<file path="src/rtl/minmax_stream.sv">
// Streaming min/max tracker: reduces NI valid/ready samples to {result, index}.
// Optional early end-of-frame (s_last, m_count) under `MINMAX_STREAM_LAST_EN.
module minmax_stream #(
  parameter int W    = 12,
  parameter int NI   = 9,
  parameter int IDXW = (NI > 1) ? $clog2(NI) : 1
) (
  input  logic            clk,
  input  logic            rst_n,
  input  logic            us_sel,
  input  logic            min_max_sel,
  input  logic            s_valid,
  output logic            s_ready,
  input  logic [W-1:0]    s_data,
`ifdef MINMAX_STREAM_LAST_EN
  input  logic            s_last,
  output logic [IDXW:0]   m_count,
`endif
  output logic            m_valid,
  input  logic            m_ready,
  output logic [W-1:0]    m_result,
  output logic [IDXW-1:0] m_index
);

  typedef enum logic [1:0] {
    IDLE = 2'd0,
    ACC  = 2'd1,
    OUT  = 2'd2
  } state_t;

  localparam logic [IDXW-1:0] LAST_IDX = IDXW'(NI - 1);

  state_t          state_q, state_d;
  logic [IDXW-1:0] cnt_q, cnt_d;
  logic [W-1:0]    best_q, best_d;
  logic [IDXW-1:0] idx_q, idx_d;
  logic            us_q, us_d;
  logic            mm_q, mm_d;
  logic            alive_q;
  logic            beat;
  logic            lt, gt, better, end_beat;
`ifdef MINMAX_STREAM_LAST_EN
  logic [IDXW:0]   count_q, count_d;
`endif

  // alive_q keeps s_ready low while reset is asserted and releases it one cycle later
  assign s_ready  = alive_q && (state_q != OUT);
  assign m_valid  = (state_q == OUT);
  assign m_result = best_q;
  assign m_index  = idx_q;
  assign beat     = s_valid && s_ready;
`ifdef MINMAX_STREAM_LAST_EN
  assign m_count  = count_q;
`endif

  always_comb begin
    lt = 1'b0;
    gt = 1'b0;
    if (us_q) begin
      lt = $signed(s_data) < $signed(best_q);
      gt = $signed(s_data) > $signed(best_q);
    end else begin
      lt = s_data < best_q;
      gt = s_data > best_q;
    end
    better   = mm_q ? gt : lt;
`ifdef MINMAX_STREAM_LAST_EN
    end_beat = (cnt_q == LAST_IDX) || s_last;
`else
    end_beat = (cnt_q == LAST_IDX);
`endif
  end

  always_comb begin
    state_d = state_q;
    cnt_d   = cnt_q;
    best_d  = best_q;
    idx_d   = idx_q;
    us_d    = us_q;
    mm_d    = mm_q;
`ifdef MINMAX_STREAM_LAST_EN
    count_d = count_q;
`endif
    case (state_q)
      IDLE, ACC: begin
        if (beat) begin
          if (state_q == IDLE) begin
            us_d   = us_sel;
            mm_d   = min_max_sel;
            best_d = s_data;
            idx_d  = '0;
          end else if (better) begin
            best_d = s_data;
            idx_d  = cnt_q;
          end
          if (end_beat) begin
            state_d = OUT;
            cnt_d   = '0;
`ifdef MINMAX_STREAM_LAST_EN
            count_d = {1'b0, cnt_q} + (IDXW + 1)'(1);
`endif
          end else begin
            state_d = ACC;
            cnt_d   = cnt_q + IDXW'(1);
          end
        end
      end
      OUT: begin
        if (m_ready) state_d = IDLE;
      end
      default: state_d = IDLE;
    endcase
  end

  always_ff @(posedge clk or negedge rst_n) begin
    if (!rst_n) begin
      state_q <= IDLE;
      cnt_q   <= '0;
      best_q  <= '0;
      idx_q   <= '0;
      us_q    <= 1'b0;
      mm_q    <= 1'b0;
      alive_q <= 1'b0;
`ifdef MINMAX_STREAM_LAST_EN
      count_q <= '0;
`endif
    end else begin
      state_q <= state_d;
      cnt_q   <= cnt_d;
      best_q  <= best_d;
      idx_q   <= idx_d;
      us_q    <= us_d;
      mm_q    <= mm_d;
      alive_q <= 1'b1;
`ifdef MINMAX_STREAM_LAST_EN
      count_q <= count_d;
`endif
    end
  end

endmodule

</file>
<file path="config.mk">
export PLATFORM = ihp-sg13g2
export DESIGN_NAME = minmax_stream
export DESIGN_NICKNAME = d
export VERILOG_FILES = /design/src/rtl/minmax_stream.sv
export SDC_FILE = /design/constraint.sdc
export NUM_CORES = 1
export LEC_CHECK = 0
export BUFFER_PORTS_ARGS = -buffer_cell sg13g2_buf_2
export CAP_MARGIN = 30
export CORE_MARGIN = 20
export CORE_UTILIZATION = 55
export CTS_CLUSTER_DIAMETER = 100
export DETAILED_ROUTE_END_ITERATION = 8
export GPL_ROUTABILITY_DRIVEN = 0
export GPL_TIMING_DRIVEN = 0
export PLACE_DENSITY = 0.91
export SYNTH_ARGS = -nofsm -noshare
export SYNTH_HDL_FRONTEND = slang
export SYNTH_SLANG_ARGS = --single-unit
export TNS_END_PERCENT = 30
</file>
<file path="constraint.sdc">
create_clock -name clk -period 3.4 [get_ports clk]
set_clock_uncertainty 0.05 [all_clocks]
set_input_delay 0.34 -clock clk [delete_from_list [all_inputs] [get_ports clk]]
set_output_delay 0.34 -clock clk [all_outputs]
set_load 0.1 [all_outputs]
</file>
==> impl_metrics.ini, run 1 <==
[placed_design]
place_area_mm2 = 0.00326
numPortBuffers = 35
dp_cells = 219
pre_cts_slack_ns = 1.15
hpwl_um = 4380

[routing]
post_drt_via_cell_ratio = 6.12
drc = 0
metal2Wirelength_um = 2910
wl_metal4_um = 224
metal3RoutedLength_um = 2370
drt-wirelength-per-cell_um = 24.2
drt_first_pass_iters = 4
drt_wl_total_um = 5500
num_vias = 1390
drt.antenna.violating_nets = 0
drtIter0Drc = 80

[global_route]
metal2_usage = 0.169
grt_usage = 0.0625
grt_pass1_vias = 1343
grt.busiest_layer = Metal2
grt_pass1_wl_um = 8630
grt_use_metal3 = 0.0912
grt_start_max_net_pins = 9
gr-usage-metal4 = 0
grt_overflow = 0
antenna_found_initial = 0

[outcome]
status = completed

[timing]
tns_ns = 0
max_slew_margin = 0.890
post-route-period-util = 0.617
slew_viol_final = 0
fin_crit_ns = 2.10
drv_fanout = 0
fin_ws_ns = 1.30
worst_pin_slew_ns = 0.275
fmax_ghz = 0.477
hold_violations = 0
setup_violations = 0
grt_setup_unrepaired = no

[logic_synthesis]
synth_top_area_frac = 0.423
synth_cell_type_count = 30
syn_nets = 196
synth_largest_area_cell = dfrbpq_1
avgSynthCellArea_um2 = 16.3
synth_area_mm2 = 0.00290
synth-seq-cells = 25
synthTopCellsByArea = dfrbpq_1 (42%), mux2_1 (7.5%), xnor2_1 (4.5%)
ys_warn_count = 1
yosysMostFrequentCell = dfrbpq_1
ys_seq_area_frac = 0.423
syn_inst = 178
synth_commonest_cells = dfrbpq_1 (25), inv_1 (15), o21ai_1 (13), mux2_1 (12), nand2_1 (12)
ys.flop_type = dfrbpq_1

[clocking]
ctsResizeCount = 0
cts-root-buf = buf_4
cts_max_level = 2
numClockSinks = 25
hold_buffers = 0
insertion_delay_ns = 0.19
cts_tree = done
cts.reportedPaths.clkPinSlew_ns = 0.05
numCtsBuffers = 5
cts.path.max_buffers = 2
postCtsSetupRepairBufs = 0

[floorplan]
num_tap_cells = 0
start_util = 0.591
dieHeight_um = 113
chipWidth_um = 113
coreArea_mm2 = 0.00490
io_pins = 36
fp-row-count = 18
dieArea_mm2 = 0.0127

[worst_setup_path]
cp-start-kind = flip-flop
critPathCaptureType = flip-flop
worstReg2RegStart = m_result[9]$_DFFE_PN0P_
cp.arrival_ns = 2.13
r2r_cells = 11
critPathLaunch = m_result[9]$_DFFE_PN0P_
reg2reg_to = m_index[0]$_DFFE_PN0P_
rrSetupSlack_ns = 1.30
crit_type = reg2reg
path_max_fanout = 8
worstPathRequired_ns = 3.43

[power]
peakVddDrop_uv = 3220
power_density_mw_per_mm2 = 442
internal-power_mw = 0.851
sw_frac_of_total = 0.425
power.total_mw = 1.48
clkPwrFrac = 0.082
p_seq_frac = 0.435
combPwrFrac = 0.483
p_sw_mw = 0.628
cellLeakagePower_nw = 115

[finish]
fin_cells = 227
syn_to_final_growth_pct = 15.5
drive_gt1_frac = 0.225
final_cell_area_mm2 = 0.00335
multi_input_area_mm2 = 0.00151
final_nets = 244
num-fill-cells = 253
regArea_mm2 = 0.00122
antenna_cells = 0

[worst_hold_path]
hold_path_end = state_q[1]$_DFFE_PN0P_
min_path_type = in2reg
holdPathStages = 2
hold_start = m_ready

[job]
drv_cap = 0
==> worst max-delay path by stage <==
stage                                          to  slack (ns)  cells after the start
after floorplan           m_result[5]$_DFFE_PN0P_        1.50                     10
after global placement    m_result[8]$_DFFE_PN0P_        1.52                     11
after detailed placement   m_index[0]$_DFFE_PN0P_        1.15                     12
after CTS                  m_index[0]$_DFFE_PN0P_        1.31                     11
after global routing      m_result[8]$_DFFE_PN0P_        1.13                     11
final                      m_index[0]$_DFFE_PN0P_        1.30                     11
==> through the flow <==
stage	hold slack [ns]	utilization
5_1_grt	0.226	0.683
4_1_cts	0.229	0.683
3_5_place_dp	0.261	0.665
3_3_place_gp	0.261	0.656
6_report	0.234	0.683
2_1_floorplan	0.241	-
==> flip-flops by register name (all words and copies together), names as in the netlist <==
register,flops
m_index,4
us_q,1
cnt_q,4
alive_q,1
m_result,12
mm_q,1
state_q,2
==> power groups by stage <==
stage | Clock [mW] | Combinational (mW) | Sequential, mW
final | 0.122 | 0.714 | 0.643
after global routing | 0.134 | 0.754 | 0.655
after CTS | 0.124 | 0.718 | 0.643
after detailed placement | 0 | 0.714 | 0.647
after global placement | 0 | 0.701 | 0.640
after floorplan | 0 | 0.287 | 0.927
==> kinds of logic (layout without fill, tap and decap cells) <==
| logic type | count (synthesis) | count (layout) | share of synthesized area |
|---|---|---|---|
| buffers and inverters | 17 | 66 | 0.0520 |
| other | 1 | 1 | 0.00251 |
| AOI/OAI and AO/OA | 27 | 27 | 0.0921 |
| muxes | 18 | 18 | 0.117 |
| and+or+nand+nor | 78 | 78 | 0.254 |
| xor gates and xnor gates | 12 | 12 | 0.0602 |
| DFF | 25 | 25 | 0.423 |
==> worst max-delay path, cell delays in order, from the launching register on <==
cell and delay (ns):
dfrbpq_1 0.25, xnor2_1 0.14, nand4_1 0.21, nor2_2 0.15, nand4_1 0.14, and2_1 0.11, nor4_1 0.16, or3_1 0.15
buf_8 0.10, buf_16 0.07, buf_1 0.24, mux2_1 0.23
==> cell type report <==
| class | count | share of cell area |
|---|---|---|
| timing repair buffer | 41 | 0.108 |
| inverter | 15 | 0.0244 |
| buffer | 2 | 0.0206 |
| clock inverter | 3 | 0.00488 |
| clock buffer | 5 | 0.0217 |
| tie | 1 | 0.00217 |
| multi-input combinational | 135 | 0.452 |
| sequential | 25 | 0.366 |
==> per-layer routing <==
layer / up-vias / share of wire
Metal3: 48 / 0.43
Metal2: 605 / 0.53
Metal4: 0 / 0.041
Metal1: 737 / -
Metal5: - / 0
==> layout by cell type, fill, tap and decap left out, types with 2 or more instances in the layout <==
cell	instances
nand4_1	7
inv_1	18
or3_1	2
and2_1	4
buf_2	35
a21oi_1	10
nor4_1	9
a221oi_1	4
dfrbpq_1	25
xor2_1	3
or2_1	3
xnor2_1	9
nor2b_1	10
mux2_1	12
mux2_2	6
buf_1	6
nand2b_1	10
o21ai_1	13
nor2_1	10
nand2_1	12
nor3_1	3
buf_4	5
(Power assumes the default switching activity.)
==> run 2: changes to the inputs <==
--- a/config.mk
+++ b/config.mk
@@ -8,12 +8,12 @@
 export BUFFER_PORTS_ARGS = -buffer_cell sg13g2_buf_2
 export CAP_MARGIN = 30
 export CORE_MARGIN = 20
-export CORE_UTILIZATION = 55
+export CORE_UTILIZATION = 50
 export CTS_CLUSTER_DIAMETER = 100
 export DETAILED_ROUTE_END_ITERATION = 8
 export GPL_ROUTABILITY_DRIVEN = 0
 export GPL_TIMING_DRIVEN = 0
-export PLACE_DENSITY = 0.91
+export PLACE_DENSITY = 0.87
 export SYNTH_ARGS = -nofsm -noshare
 export SYNTH_HDL_FRONTEND = slang
 export SYNTH_SLANG_ARGS = --single-unit
==> constraint.sdc (replaced) <==
create_clock -name clk -period 1.8 [get_ports clk]
set_clock_uncertainty 0.05 [all_clocks]
set_input_delay 0.18 -clock clk [delete_from_list [all_inputs] [get_ports clk]]
set_output_delay 0.18 -clock clk [all_outputs]
set_load 0.1 [all_outputs]
==> run 2 against run 1 <==
Against the previous run:
- routed wire length rose by 7.5%
- hold slack got worse by 0.17 ns
- first-iteration DRC count rose by 15%
- clock-buffer cell count did not move
- cell count rose by 4.8%
- sequential power rose by 91%
- design area rose by 6.2%
- largest power group unchanged
- core utilization fell by 3.0 points
- global-route usage fell by 0.37 points
- combinational power rose by 100%
- die area rose by 6.4%
- largest cell class unchanged
- power rose by 97%
==> impl_metrics.ini, run 2 (synthesized netlist as in run 1, its figures left out) <==
[routing]
drt_wl_total_um = 5910
num_vias = 1450
drt_first_pass_iters = 4
post_drt_via_cell_ratio = 6.09
drt.antenna.violating_nets = 0
drc = 0
drt-wirelength-per-cell_um = 24.8
drtIter0Drc = 92

[timing]
worst_pin_slew_ns = 0.293
slew_viol_final = 0
fmax_ghz = 0.575
fin_crit_ns = 1.74
post-route-period-util = 0.967
max_slew_margin = 0.883
setup_violations = 0
hold_violations = 0
timing.hold.ws_ns = 0.0678
drv_fanout = 0

[worst_setup_path]
path_cells = xnor2_1, nand4_1, nor2_2, nand4_1, and2_1, nor4_2, or3_1, buf_8, buf_16, buf_8, mux2_1
cpPeakStageDelay_ns = 0.22
crit_slowest_cell = dfrbpq_2
worstPathRequired_ns = 1.83
cp-start-kind = flip-flop
critPathLaunch = m_result[10]$_DFFE_PN0P_
path_max_fanout = 8
crit_type = reg2reg
rrSetupSlack_ns = 0.06
worstReg2RegStart = m_result[10]$_DFFE_PN0P_
worst-path-buf-inv = 3
reg2reg_to = m_result[5]$_DFFE_PN0P_
critPathCaptureType = flip-flop
r2r_cells = 11
cp_top_family = simple AND/OR/NAND/NOR gates
cp.arrival_ns = 1.77

[floorplan]
io_pins = 36
fp-row-count = 19
dieArea_mm2 = 0.0135
start_util = 0.532
num_tap_cells = 0
dieHeight_um = 116
coreArea_mm2 = 0.00545
chipWidth_um = 116

[clocking]
cts_tree = done
insertion_delay_ns = 0.19
cts-root-buf = buf_4
numClockSinks = 25
cts.path.max_buffers = 2
cts_max_level = 2
cts.reportedPaths.clkPinSlew_ns = 0.05
numCtsBuffers = 5

[worst_hold_path]
holdPathStages = 2
hold_start = m_ready
hold_path_end = state_q[1]$_DFFE_PN0P_
min_path_type = in2reg

[job]
drv_cap = 0

[finish]
antenna_cells = 0
final_common_cell = buf_2
syn_to_final_growth_pct = 22.7
fin_cells = 238
num-fill-cells = 275
drive_gt1_frac = 0.298
final_cell_mix = buf_2 (36), inv_1 (18), dfrbpq_1 (16), buf_1 (15), o21ai_1 (13)
largest_reg_flops = 12
final_nets = 255

[placed_design]
hpwl_um = 4310
numPortBuffers = 35
dp_cells = 218

[power]
cellLeakagePower_nw = 140
power_density_mw_per_mm2 = 821
peakVddDrop_uv = 6020

[global_route]
grt_overflow = 0
antenna_found_initial = 0
grt_start_max_net_pins = 9
grt_pass1_wl_um = 8880
grt_usage = 0.0588
grt_pass1_vias = 1427

[outcome]
status = completed
## run 2: changes by cell type in the layout (fill, tap and decap cells not counted), sizes merged
cell,change
buf,+11
## run 2: report_power, final
part / internal [mW] / switching, mW
clock network: 0.108 / 0.121
registers: 1.06 / 0.171
logic: 0.520 / 0.938
total: 1.69 / 1.23
## run 2: layer usage
layer	part of all wire	track usage	wire (µm)	up-vias
Metal5	0	0	0	-
Metal2	0.57	0.157	3340	654
Metal3	0.40	0.0836	2350	36
Metal1	-	-	-	760
Metal4	0.038	0.00490	223	0
## run 2: area by class of cell
cell class | count | area [µm²] | area share
inverters | 15 | 81.6 | 0.0230
repair buffers | 52 | 459 | 0.129
multi-input cells | 135 | 1610 | 0.452
tie cells | 1 | 7.26 | 0.00204
flip-flops and latches | 25 | 1240 | 0.349
plain buffers | 2 | 68.9 | 0.0194
clock inverters | 3 | 16.3 | 0.00459
clock buffers | 5 | 72.6 | 0.0204
## run 2: worst reg2reg max path: stages (launching register included)
cell and delay, ns:
dfrbpq_2 0.22, xnor2_1 0.14, nand4_1 0.17, nor2_2 0.13
nand4_1 0.13, and2_1 0.11, nor4_2 0.15, or3_1 0.13
buf_8 0.09, buf_16 0.07, buf_8 0.08, mux2_1 0.16
## run 2: worst max path at each step
stage                              endpoint  slack [ns]  cells past startpoint
finish              m_result[5]$_DFFE_PN0P_        0.06                     11
global placement    m_result[7]$_DFFE_PN0P_        0.07                     11
CTS                 m_result[8]$_DFFE_PN0P_       0.004                     11
detailed placement  m_result[8]$_DFFE_PN0P_       -0.22                     12
global route        m_result[7]$_DFFE_PN0P_       -0.02                     11
floorplan           m_result[3]$_DFFE_PN0P_       0.002                     10
## run 2: repair_timing
item	in CTS	in global routing
resized for setup	2	11
hold buffers	0	0
pin swaps	3	10
setup buffers	5	9
setup endpoints to repair	8	8
## run 2: through the flow
| step | setup TNS [ns] | setup WS (ns) | power, mW | util | cell area, µm² |
|---|---|---|---|---|---|
| after floorplan | 0 | 0.00250 | 2.31 | - | 2910 |
| after global placement | 0 | 0.0720 | 2.55 | 0.593 | 3230 |
| after detailed placement | -1.67 | -0.217 | 2.58 | 0.599 | 3260 |
| after CTS | 0 | 0.00429 | 2.84 | 0.624 | 3400 |
| after global routing | -0.0600 | -0.0160 | 3.05 | 0.653 | 3550 |
| final | 0 | 0.0598 | 2.92 | 0.653 | 3550 |
==> run 3: changes to the inputs <==
--- a/config.mk
+++ b/config.mk
@@ -5,9 +5,10 @@
 export SDC_FILE = /design/constraint.sdc
 export NUM_CORES = 1
 export LEC_CHECK = 0
+export ABC_AREA = 1
 export BUFFER_PORTS_ARGS = -buffer_cell sg13g2_buf_2
 export CAP_MARGIN = 30
-export CORE_MARGIN = 20
+export CORE_MARGIN = 25
 export CORE_UTILIZATION = 50
 export CTS_CLUSTER_DIAMETER = 100
 export DETAILED_ROUTE_END_ITERATION = 8
==> run 3 against run 2 <==
Against the previous run:
- synthesized cell count up 24%
- via count up 4.5%
- critical path type unchanged
- non-clock buffer count up 2
- largest cell class unchanged
- die area up 18%
- synthesized area about the same
- hold slack better by 0.041 ns
==> impl_metrics.ini, run 3 <==
[logic_synthesis]
avgSynthCellArea_um2 = 13.1
synth_largest_area_cell = dfrbpq_1
syn_inst = 221
synth_commonest_cells = nand2_1 (40), nand2_2 (31), inv_1 (26), dfrbpq_1 (25)
synth-seq-cells = 25
yosysMostFrequentCell = nand2_1
ys_seq_area_frac = 0.423
synth_top_area_frac = 0.423
synthTopCellsByArea = dfrbpq_1 (42%), nand2_2 (12%), nand2_1 (10%)
synth_cell_type_count = 25
ys_warn_count = 1
syn_nets = 239
ys.flop_type = dfrbpq_1
synth_area_mm2 = 0.00290

[worst_setup_path]
path_max_fanout = 8
cpPeakStageDelay_ns = 0.20
cp_top_family = simple AND/OR/NAND/NOR gates
path_cells = xnor2_1, nand2_2, buf_1, nor2b_2, nand2_1, nand2_1, nand2_1, nand2_1, nand2_2, nand2_2, nand2_2, nand2_2, nand2_2, nand2_2, nand2_2, nand3_1, buf_4, nand2_2, buf_8, buf_8, nand2_2, nand2_2
cp_common_cell = nand2_2
worst-path-buf-inv = 4
crit_slowest_cell = dfrbpq_2
critPathCaptureType = flip-flop
cp.arrival_ns = 1.70
crit_type = reg2reg
cp-start-kind = flip-flop
worstPathRequired_ns = 1.83

[timing]
fin_crit_ns = 1.67
hold_violations = 0
worst_pin_slew_ns = 0.239
post-route-period-util = 0.930
fmax_ghz = 0.597
slew_viol_final = 0
setup_violations = 0
tns_ns = 0
fin_ws_ns = 0.126
timing.hold.ws_ns = 0.109
max_slew_margin = 0.905
drv_fanout = 0

[global_route]
grt_overflow = 0
antenna_found_initial = 0
grt_pass1_vias = 1479
grt_start_max_net_pins = 9
grt_usage = 0.0488
grt_pass1_wl_um = 8770

[clocking]
numClockSinks = 25
hold_buffers = 0
cts_max_level = 2
cts_tree = done
cts.path.max_buffers = 2
cts.reportedPaths.clkPinSlew_ns = 0.05
insertion_delay_ns = 0.20
numCtsBuffers = 5
cts-root-buf = buf_4

[job]
drv_cap = 0

[placed_design]
pre_cts_slack_ns = -0.158
place_area_mm2 = 0.00328
hpwl_um = 4570
numPortBuffers = 35

[routing]
drtIter0Drc = 149
drt_first_pass_iters = 4
drt_wl_total_um = 5820
drt.antenna.violating_nets = 0
drt-wirelength-per-cell_um = 20.8
drc = 0
post_drt_via_cell_ratio = 5.41
num_vias = 1515

[floorplan]
start_util = 0.535
dieArea_mm2 = 0.0159
dieHeight_um = 126
coreArea_mm2 = 0.00541
chipWidth_um = 126
num_tap_cells = 0
fp-row-count = 19
io_pins = 36

[finish]
syn_to_final_growth_pct = 20.2
utilization = 0.643
final_cell_area_mm2 = 0.00348
final_cell_mix = nand2_1 (39), buf_2 (35), nand2_2 (32), inv_1 (29)
regArea_mm2 = 0.00123
final_nets = 297
num-fill-cells = 287
antenna_cells = 0
final_common_cell = nand2_1
drive_gt1_frac = 0.314
multi_input_area_mm2 = 0.00145
largest_reg_flops = 12

[power]
power_density_mw_per_mm2 = 877
peakVddDrop_uv = 12200
cellLeakagePower_nw = 142

[outcome]
status = completed

[worst_hold_path]
min_path_type = in2reg
[run 3: cell count changes after synthesis, sizes merged, moves of 8 or more]
cell / change
o21ai: -8
nand3: +22
nand2: +59
inv: +14
mux2: -18
nor2: +14
[run 3: logic make-up (layout without fill, tap and decap cells)]
logic type,Yosys count,count (layout),synth area share
simple gates,140,140,0.424
buf+inv,34,93,0.0776
flops,25,25,0.423
compound gates,18,18,0.0582
xor+xnor,3,3,0.0150
other cells,1,1,0.00250
[run 3: layer usage]
metal | wire length (µm) | vias up | global-route usage
Metal5 | 0 | - | 0
Metal2 | 3120 | 651 | 0.119
Metal3 | 2520 | 41 | 0.0804
Metal4 | 177 | 0 | 0
Metal1 | - | 823 | -
[run 3: area by class of cell]
cell class | instances | share of cell area
clock buffer | 5 | 0.0208
multi-input combinational | 161 | 0.416
timing repair buffer | 51 | 0.134
inverter | 29 | 0.0469
tie | 1 | 0.00208
buffer | 5 | 0.0219
sequential | 25 | 0.353
clock inverter | 3 | 0.00469
[run 3: worst reg2reg max path, delay by kind of cell (launching register included)]
family	cells	stage delay [ns]
AND/OR/NAND/NOR	17	0.83
XOR/XNOR	1	0.10
buffers and inverters	4	0.38
flip-flops	1	0.20
[run 3: metrics by stage]
| stage | power [mW] | instances |
|---|---|---|
| finish | 3.05 | 280 |
| global route | 3.22 | 280 |
| detailed placement | 2.68 | 264 |
| global placement | 2.63 | 256 |
| floorplan | 2.36 | 221 |
| CTS | 2.92 | 273 |
[run 3: power by group]
part	internal [mW]	switching [mW]
clock network	0.108	0.121
registers	1.08	0.126
logic	0.527	1.09
[run 3: final timing paths]
path / start / end / slack, ns / cells after the start
max: m_result[3]$_DFFE_PN0P_ / m_result[10]$_DFFE_PN0P_ / 0.13 / 22
min: s_data[1] / m_result[1]$_DFFE_PN0P_ / 0.11 / 3
max reg2reg: m_result[3]$_DFFE_PN0P_ / m_result[10]$_DFFE_PN0P_ / 0.13 / 22
min reg2reg: m_index[3]$_DFFE_PN0P_ / m_index[3]$_DFFE_PN0P_ / 0.24 / 2
max in group asynchronous: rst_n / cnt_q[1]$_DFFE_PN0P_ / 0.92 / 4
min in group asynchronous: rst_n / m_result[8]$_DFFE_PN0P_ / 0.23 / 2
[run 3: what timing repair did]
item                                    in CTS  in global routing
pin swaps                                    0                  4
cloned                                       0                  0
setup buffers                                1                  7
endpoints found under the setup margin       8                 14
gates resized for setup                      2                  7
